## src/rtl/serial_arith_pkg.sv

```systemverilog
// Shared types and helpers for the bit-serial arithmetic units.
// Pure declarations: no timing and no flow control of its own.
package serial_arith_pkg;

  localparam int DEFAULT_WIDTH = 8;

  typedef enum logic [1:0] {
    IDLE = 2'd0,
    RUN  = 2'd1,
    DONE = 2'd2
  } state_t;

  // Borrow out of one full-subtractor stage computing ai - bi - bin.
  function automatic logic fs_bout(input logic ai, input logic bi, input logic bin);
    return (~ai & bi) | (~(ai ^ bi) & bin);
  endfunction

endpackage

```

## src/rtl/fs_cell.sv

```systemverilog
// Combinational full subtractor: d = ai - bi - bin, with borrow out.
// Zero latency; no handshake, outputs follow inputs.
module fs_cell
  import serial_arith_pkg::*;
(
  input  logic ai,
  input  logic bi,
  input  logic bin,
  output logic d,
  output logic bout
);

  assign d    = ai ^ bi ^ bin;
  assign bout = fs_bout(ai, bi, bin);

endmodule

```

## src/rtl/serial_subtractor.sv

```systemverilog
// Bit-serial a - b, LSB first, one bit per clock; done pulses WIDTH cycles after start is taken.
// start is only sampled in IDLE/DONE; while busy it is ignored, not queued.
module serial_subtractor
  import serial_arith_pkg::*;
#(
  parameter int WIDTH = DEFAULT_WIDTH
) (
  input  logic             clk,
  input  logic             rst,
  input  logic             start,
  input  logic [WIDTH-1:0] a,
  input  logic [WIDTH-1:0] b,
  output logic             busy,
  output logic             done,
  output logic [WIDTH-1:0] diff,
  output logic             borrow_out
);

  localparam int            CW   = $clog2(WIDTH);
  localparam logic [CW-1:0] LAST = CW'(WIDTH - 1);

  state_t           state;
  logic [WIDTH-1:0] shift_a;
  logic [WIDTH-1:0] shift_b;
  logic [WIDTH-1:0] res;
  logic [WIDTH-1:0] res_next;
  logic             borrow;
  logic [CW-1:0]    count;
  logic             d;
  logic             bout;

  fs_cell u_cell (
    .ai   (shift_a[0]),
    .bi   (shift_b[0]),
    .bin  (borrow),
    .d    (d),
    .bout (bout)
  );

  // New bit enters at the MSB so after WIDTH shifts bit 0 lands at position 0.
  assign res_next = {d, res[WIDTH-1:1]};

  always_ff @(posedge clk or posedge rst) begin
    if (rst) begin
      state      <= IDLE;
      busy       <= 1'b0;
      done       <= 1'b0;
      diff       <= '0;
      borrow_out <= 1'b0;
      shift_a    <= '0;
      shift_b    <= '0;
      res        <= '0;
      borrow     <= 1'b0;
      count      <= '0;
    end else begin
      case (state)
        RUN: begin
          shift_a <= shift_a >> 1;
          shift_b <= shift_b >> 1;
          res     <= res_next;
          borrow  <= bout;
          if (count == LAST) begin
            state      <= DONE;
            busy       <= 1'b0;
            done       <= 1'b1;
            diff       <= res_next;
            borrow_out <= bout;
            count      <= '0;
          end else begin
            count <= count + 1'b1;
          end
        end
        default: begin
          done <= 1'b0;
          if (start) begin
            state   <= RUN;
            busy    <= 1'b1;
            shift_a <= a;
            shift_b <= b;
            res     <= '0;
            borrow  <= 1'b0;
            count   <= '0;
          end else begin
            state <= IDLE;
            busy  <= 1'b0;
          end
        end
      endcase
    end
  end

endmodule

```

## config.mk

```make
export PLATFORM = asap7
export DESIGN_NAME = serial_subtractor
export DESIGN_NICKNAME = d
export VERILOG_FILES = /design/src/rtl/serial_arith_pkg.sv /design/src/rtl/fs_cell.sv /design/src/rtl/serial_subtractor.sv
export SDC_FILE = /design/constraint.sdc
export NUM_CORES = 1
export LEC_CHECK = 0
export BUFFER_PORTS_ARGS = -buffer_cell BUFx2_ASAP7_75t_R
export CORE_ASPECT_RATIO = 1.75
export CORE_MARGIN = 3
export CORE_UTILIZATION = 52
export CORNER = WC
export DETAILED_ROUTE_END_ITERATION = 6
export PLACE_DENSITY = 0.77
export SYNTH_ARGS = -nofsm -noshare
export SYNTH_HDL_FRONTEND = slang
export SYNTH_SLANG_ARGS = --single-unit
```

## constraint.sdc

```tcl
# times in ps, capacitances in fF
create_clock -name clk -period 285 [get_ports clk]
set_input_delay 71.25 -clock clk [delete_from_list [all_inputs] [get_ports clk]]
set_output_delay 71.25 -clock clk [all_outputs]
set_load 5 [all_outputs]
```

; ---- Word level (Yosys, flattened, before mapping)
; Index checks and enable logic that the tools add are counted.
[op_classes]
add_sub_neg = 1
n_mul = 0
div = 0
n_lt_le_gt_ge = 0
n_eq_ne = 3
shifts = 0
muxes = 19
n_bitwise = 7
reduce_logical = 2
[ops]
columns = op, n
row1 = $mux 8, 6
row2 = $mux 3, 3
row3 = $mux 1, 8
row4 = $mux 2, 2
row5 = $add 3x1->3 const B, 1
row6 = $eq 3x3->1 const B, 1
row7 = $and 1x1->1, 2
row8 = $eq 2x1->1 const B, 1
row9 = $ne 2x2->1 const B, 1
row10 = $not 1->1, 2
row11 = $reduce_and 2->1, 1
row12 = $reduce_bool 2->1, 1
row13 = $xor 1x1->1, 2
row14 = $or 1x1->1, 1
[totals]
reg_bits = 41
latchBits = 0
ram_bits = 0
mem_bits_ro = 0
input_bits = 19
output_inout_bits = 11
word_cells = 42
memories = 0

; ---- Depth between registers and ports, before layout
; Gate-level depths: netlist (run 1).
[logic_depth]
depth_word = 5
ltp_mapped = 5
mapped_depth_nobuf = 5

; ---- Modules after synthesis
; A second synthesis (run 1) with hierarchy kept.
[hier_totals]
cells_unflattened = 201
hier_area_um2 = 29.379
[by_module_without_submodules]
columns = mod, instances, cells_per_inst, area_per_inst_um2, seq_area_each_um2
row1 = serial_subtractor, 1, 198, 29.029, 14.405
row2 = fs_cell, 1, 3, 0.350, 0.000

; ---- Worst setup path after synthesis (run 1)
; Ideal clock, no wire load.
[synth_path]
path_kind = register -> register
from = register shift_b[0]
to = register diff[7]
setup_time_ps = 12.2
arrival_ps = 290.1
required_ps = 272.8
slack_ps = -17.3
stages_incl_launch_ff = 5
n_path_buf = 0
synth_period_minus_slack_ps = 302.3
path_cell_list = DFFASRHQNx1 > INVx1 > FAx1 > OR5x1 > OA21x2
[synth_between]
elab_chain_len = 2
[synth_lines]
columns = item, line
row1 = from (decl), serial_subtractor.sv:24  ; logic [WIDTH-1:0] shift_b;
row2 = from (signal assigned), serial_subtractor.sv:59  ; shift_b <= shift_b >> 1;
row3 = $xor 1x1->1 (2 in series), fs_cell.sv:13  ; assign d = ai ^ bi ^ bin;
row4 = via d, serial_subtractor.sv:29  ; logic d;
row5 = to (signal assigned), serial_subtractor.sv:66  ; diff <= res_next;
row6 = to (decl), serial_subtractor.sv:15  ; output logic [WIDTH-1:0] diff,
; The timed path passes the listed nets, and every way through them passes these cells.
; A chain may end at the register's enable or synchronous reset.

; ---- Worst setup path in the final report (run 1)
[layout_path]
from = register state[0]
to = register shift_b[7]
[layout_between]
elab_chain_len = 2
elab_cells_between_ends = 3
cone_classes = eq/ne (1) / mux (1) / reduce/logical (1)
[layout_lines]
columns = item, line
row1 = from (decl), serial_subtractor.sv:22  ; state_t state;
row2 = from (signal assigned), serial_subtractor.sv:45  ; state <= IDLE;
row3 = from (signal assigned), serial_subtractor.sv:63  ; state <= DONE;
row4 = from (signal assigned), serial_subtractor.sv:76  ; state <= RUN;
row5 = $eq 2x1->1 (*), serial_subtractor.sv:56  ; case (state)
row6 = $mux 8 or $reduce_bool 2->1 (tied branches), n/a
; Every way passes the cells marked *; elsewhere a longest branch is shown, timed or not.

==> results of run 1 <==
path summary, 6_finish.rpt:
path	slack, ps	from	end	depth (start not counted)
max	-49	state[0]	shift_b[7]	7
min	30	rst	res[2]	3
max reg2reg	-49	state[0]	shift_b[7]	7
min reg2reg	102	shift_a[6]	shift_a[5]	2
max in group asynchronous	208	rst	shift_a[3]	3
min in group clk	35	b[7]	shift_b[7]	2
critical path: stages, from the launching register on:
cell	delay [ps]
DFFASRHQNx1	100
INVx2	21
BUFx3	31
BUFx6f	29
BUFx6f	28
NAND2x2	28
BUFx6f	36
OA211x2	38
cell families (layout without fill, tap and decap cells):
kind of cell,Yosys count,after routing,synth area share
AOI/OAI and AO/OA,53,53,0.2198
buffers and inverters,59,125,0.1249
other,1,38,0.001499
and+or+nand+nor,48,49,0.1533
adders and majority gates,1,1,0.006993
DFF,38,38,0.4935
power breakdown:
| part | leakage, nW | switching [mW] | internal, mW |
|---|---|---|---|
| clock network | 13.2 | 0.0389 | 0.0373 |
| registers | 91.0 | 0.0366 | 0.212 |
| logic | 274 | 0.196 | 0.243 |
layout make-up:
class	instances	area, um^2	share of cell area
Tap cell	70	2.041	0.05208
Tie cell	38	1.662	0.04241
Timing Repair Buffer	77	7.057	0.1801
Multi-Input combinational cell	103	11.40	0.2909
Sequential cell	38	14.41	0.3676
Inverter	40	1.808	0.04613
Clock buffer	8	0.8165	0.02083
layout by cell type (no fill, tap or decap), drive strengths merged, types with 9 or more instances in the layout:
master / n
BUF: 85
AO21: 9
OR5: 9
OA21: 24
NOR2: 24
AO221: 14
TIEHI: 38
DFFASRHQN: 38
INV: 40
AND3: 10
flip-flops by register name, indices dropped and copies added, names as in the netlist:
register / flops
done: 1
shift_b: 8
borrow_out: 1
count: 3
diff: 8
state: 1
borrow: 1
shift_a: 8
res: 7
repair_timing:
item | in CTS | in global routing
setup buffers | 13 | 9
gates resized for setup | 30 | 11
gates cloned | 3 | 0
endpoints found under the setup margin | 47 | 49
pin swaps | 1 | 1
through the flow:
| stage | TNS [ps] | hold WS (ps) | setup WS [ps] |
|---|---|---|---|
| floorplan | -89.64 | 109.5 | -15.48 |
| detailed placement | -651.0 | 105.7 | -32.63 |
| CTS | -1279 | 30.84 | -46.33 |
| global route | -2077 | 27.34 | -57.90 |
| global placement | -568.9 | 105.8 | -31.51 |
| finish | -1666 | 30.26 | -48.72 |
layer usage:
layer  global-route usage  vias up
M4                0.01717       20
M3                0.08271      113
M5                0.01818        0
M1                      -      834
M7                      0        -
M6                      0        0
M2                0.07608     1164
==> out/results.ini, run 1 <==
[status]
violations = negative setup slack
status = finished with violations

[routing]
wl_m4_um = 57
wirelength_um = 618
drc = 0
wl_m2_um = 203
ant_nets = 0
drt_first_pass_iters = 4
m3RoutedLength_um = 319
drtIter0Drc = 66
dr_total_vias = 2131
wl_per_cell_um = 1.652
top_layer = M5
vias_per_cell = 5.698

[yosys]
ys_warn_count = 1
synth-seq-cells = 38
synth_area_leaders = DFFASRHQNx1 49%, OA21x2 8.4%, NOR2x1 7.2%
synth_top_cell_by_area = DFFASRHQNx1
yosys-top-cells-count = 39 x INVx1, 38 x DFFASRHQNx1, 24 x NOR2x1, 24 x OA21x2, 14 x AO221x1
yosysTopAreaCellShare = 0.4935
syn_area_per_cell_um2 = 0.1459
synth_ff_type = DFFASRHQNx1
synth_cells = 200
netlist_area_um2 = 29.19
yosysUniqueCellTypes = 21
synthArstFlopShare = 1.000
synth.most_common_cell = INVx1
yosysSeqAreaShare = 0.4935

[critical_path]
crit_arrival_ps = 389
path_max_fanout = 6
critPathKind = register to register
end_kind = register
start_kind = register
crit_required_ps = 340

[hold_path]
hold_class = input pin to async pin

[layout]
antenna_cells = 0
layout-drive-gt1-share = 0.4079
fin_area_um2 = 39.19
n_fill_cell = 261
stdcell_count = 374
area_delta_synth_final_pct = 34.27
fin_nets = 323
fin_util = 0.7385

[timing]
setup_ws_ps = -48.72
tightest_slew_ps = 111.5
slew_violations = 0
rsz0062_at_grt = yes
clock.fmax_mhz = 2996
fin_worst_skew_ps = 9.862
fin_crit_ps = 333.7
max_slew_margin = 0.6515
hold_violations = 0
setup_viol = 49
post-route-period-util = 1.171

[clocking]
cts.path.max_buffers = 2
holdBufCountCts = 0
clk_pin_slew_ps = 52
cts_buffers = 5
cts_root_buf = BUFx2
insertion_delay_ps = 79
htreeDepth = 2
clock-sinks = 38
cts_tree = built

[placement]
place_area_um2 = 35.27
gp_congestion = 0.4803
dp_hpwl_um = 430.5
placed_cells = 341
io_buffers = 29

[grt]
grt_first_pass_wirelength_um = 971
grt_overflow = 0
grt_pass1_vias = 2077
grt_usage = 0.03994
grt_max_degree = 39

[power_and_ir_drop]
vdd.ir_drop.worst_mv = 10.95
p_leak_nw = 378.0
power_mw = 0.7637
p_per_area_nw_per_um2 = 19490

[floorplan]
core_um2 = 53.07
start_util = 0.5500
rows = 35
ioPinCount = 30
dieArea_um2 = 185.6
die_x_um = 11.66
die_h_um = 15.91

[job]
maxCapViolCount = 0

Note: power is estimated with default switching activity, not from simulation.
==> inputs of run 2 (changes only) <==
--- a/config.mk
+++ b/config.mk
@@ -6,7 +6,7 @@
 export NUM_CORES = 1
 export LEC_CHECK = 0
 export BUFFER_PORTS_ARGS = -buffer_cell BUFx2_ASAP7_75t_R
-export CORE_ASPECT_RATIO = 1.75
+export CORE_ASPECT_RATIO = 1.25
 export CORE_MARGIN = 3
 export CORE_UTILIZATION = 52
 export CORNER = WC
==> run 2 against run 1 <==
First-iteration DRC count up 21%. Sequential share of layout area grew 0.51 points. Die area decreased by 1.6%. The run still ends with negative setup slack unresolved. Via count increased by 3.2%. Critical path type is now register to primary output. Utilization down 2.0 points. Cell count down 2.7%. Combinational power is 3% lower.
==> out/results.ini, run 2 (same netlist as run 1, synthesis figures left out) <==
[clocking]
insertion_delay_ps = 78  ; was 79 ps
cts.path.max_buffers = 2  ; unchanged
cts_buffers = 5  ; unchanged
clk_pin_slew_ps = 51  ; was 52 ps
cts_root_buf = BUFx2  ; unchanged
clock-sinks = 38  ; unchanged
cts_tree = built  ; unchanged
htreeDepth = 2  ; unchanged

[timing]
post-route-period-util = 1.177  ; was 1.171
whs_ps = 32.35  ; was 30.26 ps
slew_violations = 0  ; unchanged
fin_crit_ps = 335.4  ; was 333.7 ps
hold_violations = 0  ; unchanged
rsz0062_at_grt = yes  ; unchanged
tightest_slew_ps = 112.6  ; was 111.5 ps
max_slew_margin = 0.6481  ; was 0.6515
setup_ws_ps = -50.45  ; was -48.72 ps
clock.fmax_mhz = 2981  ; was 2996 MHz
fin_worst_skew_ps = 8.294  ; was 9.862 ps
setup_viol = 49  ; unchanged

[floorplan]
rows = 30  ; was 35
core_um2 = 53.80  ; was 53.07 um^2
die_h_um = 14.38  ; was 15.91 um
dieArea_um2 = 182.6  ; was 185.6 um^2
ioPinCount = 30  ; unchanged
die_x_um = 12.70  ; was 11.66 um
start_util = 0.5425  ; was 0.5500

[critical_path]
critPathKind = register to primary output  ; was register to register
cpPeakStageDelay_ps = 109  ; was 100 ps
path_max_fanout = 2  ; was 6
critPathCapture = busy  ; was shift_b[7]
r2r_start = done  ; was state[0]
reg2regPathDepth = 5  ; was 7
start_kind = register  ; unchanged
reg2reg_to = diff[0]  ; was shift_b[7]
crit_required_ps = 214  ; was 340 ps
crit_arrival_ps = 264  ; was 389 ps
end_kind = primary output  ; was register
crit_path_start = state[0]  ; unchanged
cp_slowest_cell = DFFASRHQNx1  ; unchanged
crit_path_cell_trace = INVx2 -> BUFx6f -> BUFx12f  ; was INVx2 -> BUFx3 -> BUFx6f -> BUFx6f -> NAND2x2 -> BUFx6f -> OA211x2
r2r_setup_slack_ps = -39  ; was -49 ps

[layout]
n_fill_cell = 262  ; was 261
area_delta_synth_final_pct = 32.42  ; was 34.27%
stdcell_count = 364  ; was 374
layout-drive-gt1-share = 0.3980  ; was 0.4079
fin_area_um2 = 38.65  ; was 39.19 um^2
layout_common_cells = 53 x BUFx2, 38 x DFFASRHQNx1, 38 x TIEHIx1  ; was 54 x BUFx2, 38 x DFFASRHQNx1, 38 x TIEHIx1
reg.largest.list = diff x8, shift_a x8, shift_b x8  ; unchanged
antenna_cells = 0  ; unchanged
layout_commonest_cell = BUFx2  ; unchanged
fin_nets = 323  ; unchanged

[placement]
placed_cells = 333  ; was 341
place_area_um2 = 35.24  ; was 35.27 um^2
dp_hpwl_um = 430.1  ; was 430.5 um
gp_congestion = 0.5017  ; was 0.4803
io_buffers = 29  ; unchanged

[power_and_ir_drop]
vdd.ir_drop.worst_mv = 4.476  ; was 10.95 mV
power.share.clock = 0.100  ; about the same
p_int_mw = 0.4858  ; was 0.4920 mW
power.switching_mw = 0.2650  ; was 0.2713 mW
p_per_area_nw_per_um2 = 19430  ; was 19490 nW/um^2
p_leak_nw = 379.4  ; was 378.0 nW
p_seq_frac = 0.330  ; was 0.325
pwr-share-comb = 0.569  ; was 0.575
swShare = 0.3528  ; was 0.3552

[routing]
ant_nets = 0  ; unchanged
drtIter0Drc = 80  ; was 66
dr_total_vias = 2200  ; was 2131
wl_per_cell_um = 1.657  ; was 1.652 um
drt_first_pass_iters = 4  ; unchanged
drc = 0  ; unchanged
wirelength_um = 603  ; was 618 um
vias_per_cell = 6.044  ; was 5.698

[status]
violations = negative setup slack  ; unchanged
status = finished with violations  ; unchanged

[job]
maxCapViolCount = 0  ; unchanged

[grt]
grt_pass1_vias = 1945  ; was 2077
grt_usage = 0.03938  ; was 0.03994
grt_first_pass_wirelength_um = 938  ; was 971 um
grt_overflow = 0  ; unchanged
grt_max_degree = 39  ; unchanged

[hold_path]
hold_class = input pin to register  ; was input pin to async pin
hp-start = b[7]

run 2: final cells by class:
type	instances	area (um^2)	share of cell area
flip-flops and latches	38	14.41	0.3727
clock buffers	8	0.8165	0.02112
well taps	60	1.750	0.04527
tie cells	38	1.662	0.04300
repair buffers	78	7.071	0.1829
inverters	40	1.793	0.04640
multi-input cells	102	11.15	0.2886
run 2: critical path: cells and delay by family, from the launching register on:
kind / cells / cell delay, ps
buffers and inverters: 3 / 77
flip-flops: 1 / 109
run 2: worst min-delay path by stage:
| stage | slack, ps | cells after the start | endpoint |
|---|---|---|---|
| 4_1_cts | 31 | 2 | shift_b[7] |
| 3_5_place_dp | 105 | 2 | diff[6] |
| 2_1_floorplan | 110 | 2 | shift_a[0] |
| 3_3_place_gp | 106 | 2 | diff[5] |
| 6_report | 32 | 2 | shift_b[7] |
| 5_1_grt | 23 | 2 | shift_b[7] |
run 2: power groups by stage:
stage	clock network, mW	registers, mW	logic, mW
floorplan	0	0.249	0.304
CTS	0.0761	0.248	0.417
finish	0.0754	0.248	0.428
global placement	0	0.251	0.357
detailed placement	0	0.252	0.361
global route	0.0804	0.251	0.448
run 2: repair_timing:
action	CTS	global route
gates cloned	3	0
hold buffers	0	0
pin swaps	2	1
setup buffers	14	6
endpoints found under the setup margin	39	49
resized for setup	32	1
run 2: metal layers:
| layer | track usage | wire length, um |
|---|---|---|
| M2 | 0.07566 | 204 |
| M6 | 0 | 0 |
| M3 | 0.08061 | 302 |
| M5 | 0.01515 | 25 |
| M7 | 0 | 0 |
| M4 | 0.02019 | 71 |
run 2: through the flow:
stage	power (mW)	utilization	setup WS (ps)	setup TNS, ps
after floorplan	0.5527	-	-15.48	-89.64
after global placement	0.6085	0.6550	-13.69	-21.73
after detailed placement	0.6130	0.6550	-22.08	-48.60
after CTS	0.7416	0.7100	-51.00	-1366
after global routing	0.7795	0.7184	-64.71	-1871
final	0.7512	0.7184	-50.45	-1354
==> inputs of run 3 (changes only) <==
--- a/config.mk
+++ b/config.mk
@@ -8,10 +8,10 @@
 export BUFFER_PORTS_ARGS = -buffer_cell BUFx2_ASAP7_75t_R
 export CORE_ASPECT_RATIO = 1.25
 export CORE_MARGIN = 3
-export CORE_UTILIZATION = 52
+export CORE_UTILIZATION = 45
 export CORNER = WC
 export DETAILED_ROUTE_END_ITERATION = 6
-export PLACE_DENSITY = 0.77
+export PLACE_DENSITY = 0.69
 export SYNTH_ARGS = -nofsm -noshare
 export SYNTH_HDL_FRONTEND = slang
 export SYNTH_SLANG_ARGS = --single-unit
==> run 3 against run 2 <==
Clock-buffer cell count stayed put. The flow still finishes with violations (negative setup slack). Global-route usage down 0.13 points. Critical path type unchanged. Sequential share of layout area fell by 0.96 points. Power is 3.8% higher. Cell area is 2.6% higher.
==> out/results.ini, run 3 (same netlist as run 1, synthesis figures left out) <==
[status]
status = finished with violations  ; unchanged
violations = negative setup slack  ; unchanged

[clocking]
insertion_delay_ps = 79  ; was 78 ps
holdBufCountCts = 0  ; unchanged
cts_root_buf = BUFx2  ; unchanged
htreeDepth = 2  ; unchanged
clk_pin_slew_ps = 55  ; was 51 ps
cts_tree = built  ; unchanged
clock-sinks = 38  ; unchanged
cts.path.max_buffers = 2  ; unchanged
cts_buffers = 5  ; unchanged

[timing]
rsz0062_at_grt = yes  ; unchanged
tns_ps = -1777  ; was -1354 ps
fin_crit_ps = 341.4  ; was 335.4 ps
post-route-period-util = 1.198  ; was 1.177
hold_violations = 0  ; unchanged
fin_worst_skew_ps = 8.553  ; was 8.294 ps
setup_viol = 49  ; unchanged
setup_ws_ps = -56.41  ; was -50.45 ps
clock.fmax_mhz = 2929  ; was 2981 MHz
whs_ps = 19.02  ; was 32.35 ps
max_slew_margin = 0.7027  ; was 0.6481
tightest_slew_ps = 95.14  ; was 112.6 ps
slew_violations = 0  ; unchanged

[grt]
grt_pass1_vias = 1986  ; was 1945
grt_first_pass_wirelength_um = 994  ; was 938 um
grt_overflow = 0  ; unchanged
grt_usage = 0.03812  ; was 0.03938
grt_max_degree = 39  ; unchanged

[power_and_ir_drop]
p_int_mw = 0.5039  ; was 0.4858 mW
vdd.ir_drop.worst_mv = 3.948  ; was 4.476 mV
p_leak_nw = 396.1  ; was 379.4 nW
p_per_area_nw_per_um2 = 19660  ; was 19430 nW/um^2
p_seq_frac = 0.318  ; was 0.330
power.share.clock = 0.099  ; was 0.100
power.switching_mw = 0.2757  ; was 0.2650 mW
pwr-share-comb = 0.583  ; was 0.569
swShare = 0.3535  ; was 0.3528

[routing]
m3RoutedLength_um = 321  ; was 302 um
wl_m2_um = 222  ; was 204 um
dr_total_vias = 2224  ; was 2200
vias_per_cell = 5.962  ; was 6.044
wirelength_um = 650  ; was 603 um
drc = 0  ; unchanged
wl_per_cell_um = 1.743  ; was 1.657 um
drtIter0Drc = 76  ; was 80
ant_nets = 0  ; unchanged
wl_m4_um = 82  ; was 71 um
drt_first_pass_iters = 6  ; was 4

[layout]
layout_commonest_cell = BUFx2  ; unchanged
layout_common_cells = 58 x BUFx2, 38 x DFFASRHQNx1, 38 x TIEHIx1  ; was 53 x BUFx2, 38 x DFFASRHQNx1, 38 x TIEHIx1
reg.largest.list = diff x8, shift_a x8, shift_b x8  ; unchanged
layout-drive-gt1-share = 0.4207  ; was 0.3980
antenna_cells = 0  ; unchanged
stdcell_count = 373  ; was 364
fin_nets = 328  ; was 323
area_delta_synth_final_pct = 35.91  ; was 32.42%

[critical_path]
cpMostUsedCell = BUFx12f
start_kind = register  ; unchanged
crit_path_start = state[0]  ; unchanged
path_buf_inv = 3  ; unchanged
cp_slowest_cell = DFFASRHQNx1  ; unchanged
crit_path_cell_trace = INVx2 -> BUFx12f -> BUFx12f  ; was INVx2 -> BUFx6f -> BUFx12f
path_max_fanout = 3  ; was 2
r2r_start = state[0]  ; was done
crit_required_ps = 214  ; about the same
cpPeakStageDelay_ps = 108  ; was 109 ps
end_kind = primary output  ; unchanged
critPathKind = register to primary output  ; unchanged
cp_top_family = flip-flops  ; unchanged
crit_arrival_ps = 270  ; was 264 ps

[floorplan]
dieArea_um2 = 198.1  ; was 182.6 um^2
rows = 32  ; was 30
die_x_um = 13.20  ; was 12.70 um
start_util = 0.4740  ; was 0.5425
ioPinCount = 30  ; unchanged
die_h_um = 15.00  ; was 14.38 um
core_um2 = 61.59  ; was 53.80 um^2

[placement]
placed_cells = 334  ; was 333
dp_hpwl_um = 423.5  ; was 430.1 um
gp_congestion = 0.4964  ; was 0.5017
io_buffers = 29  ; unchanged

[hold_path]
hold_class = input pin to async pin  ; was input pin to register

[job]
maxCapViolCount = 0  ; unchanged

## run 3: timing repair
action | in CTS | in global routing
resized for setup | 31 | 15
pin swaps | 1 | 2
setup buffers | 16 | 8
setup endpoints to repair | 45 | 49
gates cloned | 4 | 3
## run 3: final timing paths
check,to,slack [ps],cells after the start
worst min register to register,shift_a[2],107,2
worst max-delay path,busy,-56,3
min in group clk,shift_b[7],30,2
worst min-delay path,shift_b[2],19,3
worst max register to register,shift_a[7],-49,6
max in group asynchronous,res[6],223,3
## run 3: per-stage QoR
step	power, mW	setup WS, ps	util	instance area [um^2]
after floorplan	0.5527	-15.48	-	31.00
after global placement	0.6077	-32.03	0.5703	35.12
after detailed placement	0.6113	-29.73	0.5703	35.12
after CTS	0.7469	-54.51	0.6229	38.36
after global routing	0.8111	-65.82	0.6442	39.67
final	0.7800	-56.41	0.6442	39.67
## run 3: routing by layer
metal	up-vias	part of all wire	GRT usage
M7	-	0	0
M6	0	0	0
M5	0	0.035	0.01304
M4	17	0.13	0.02001
M3	130	0.49	0.07260
M2	1236	0.34	0.08035
M1	841	-	-
## run 3: tightest hold or removal path: cells and delay by family
family / cells / cell delay (ps)
buffers and inverters: 3 / 82
## run 3: cell type report
class / count / area [um^2]
timing repair buffer: 83 / 7.727
inverter: 40 / 1.823
tap: 64 / 1.866
fill: 349 / 21.91
clock buffer: 8 / 0.8165
multi-input combinational: 102 / 11.37
sequential: 38 / 14.41
tie: 38 / 1.662
## run 3: power groups by stage
stage          clock network, mW  logic, mW  registers (mW)
2_1_floorplan                  0      0.304           0.249
3_3_place_gp                   0      0.357           0.251
3_5_place_dp                   0      0.360           0.251
4_1_cts                   0.0776      0.422           0.247
5_1_grt                   0.0813      0.478           0.252
6_report                  0.0771      0.455           0.248
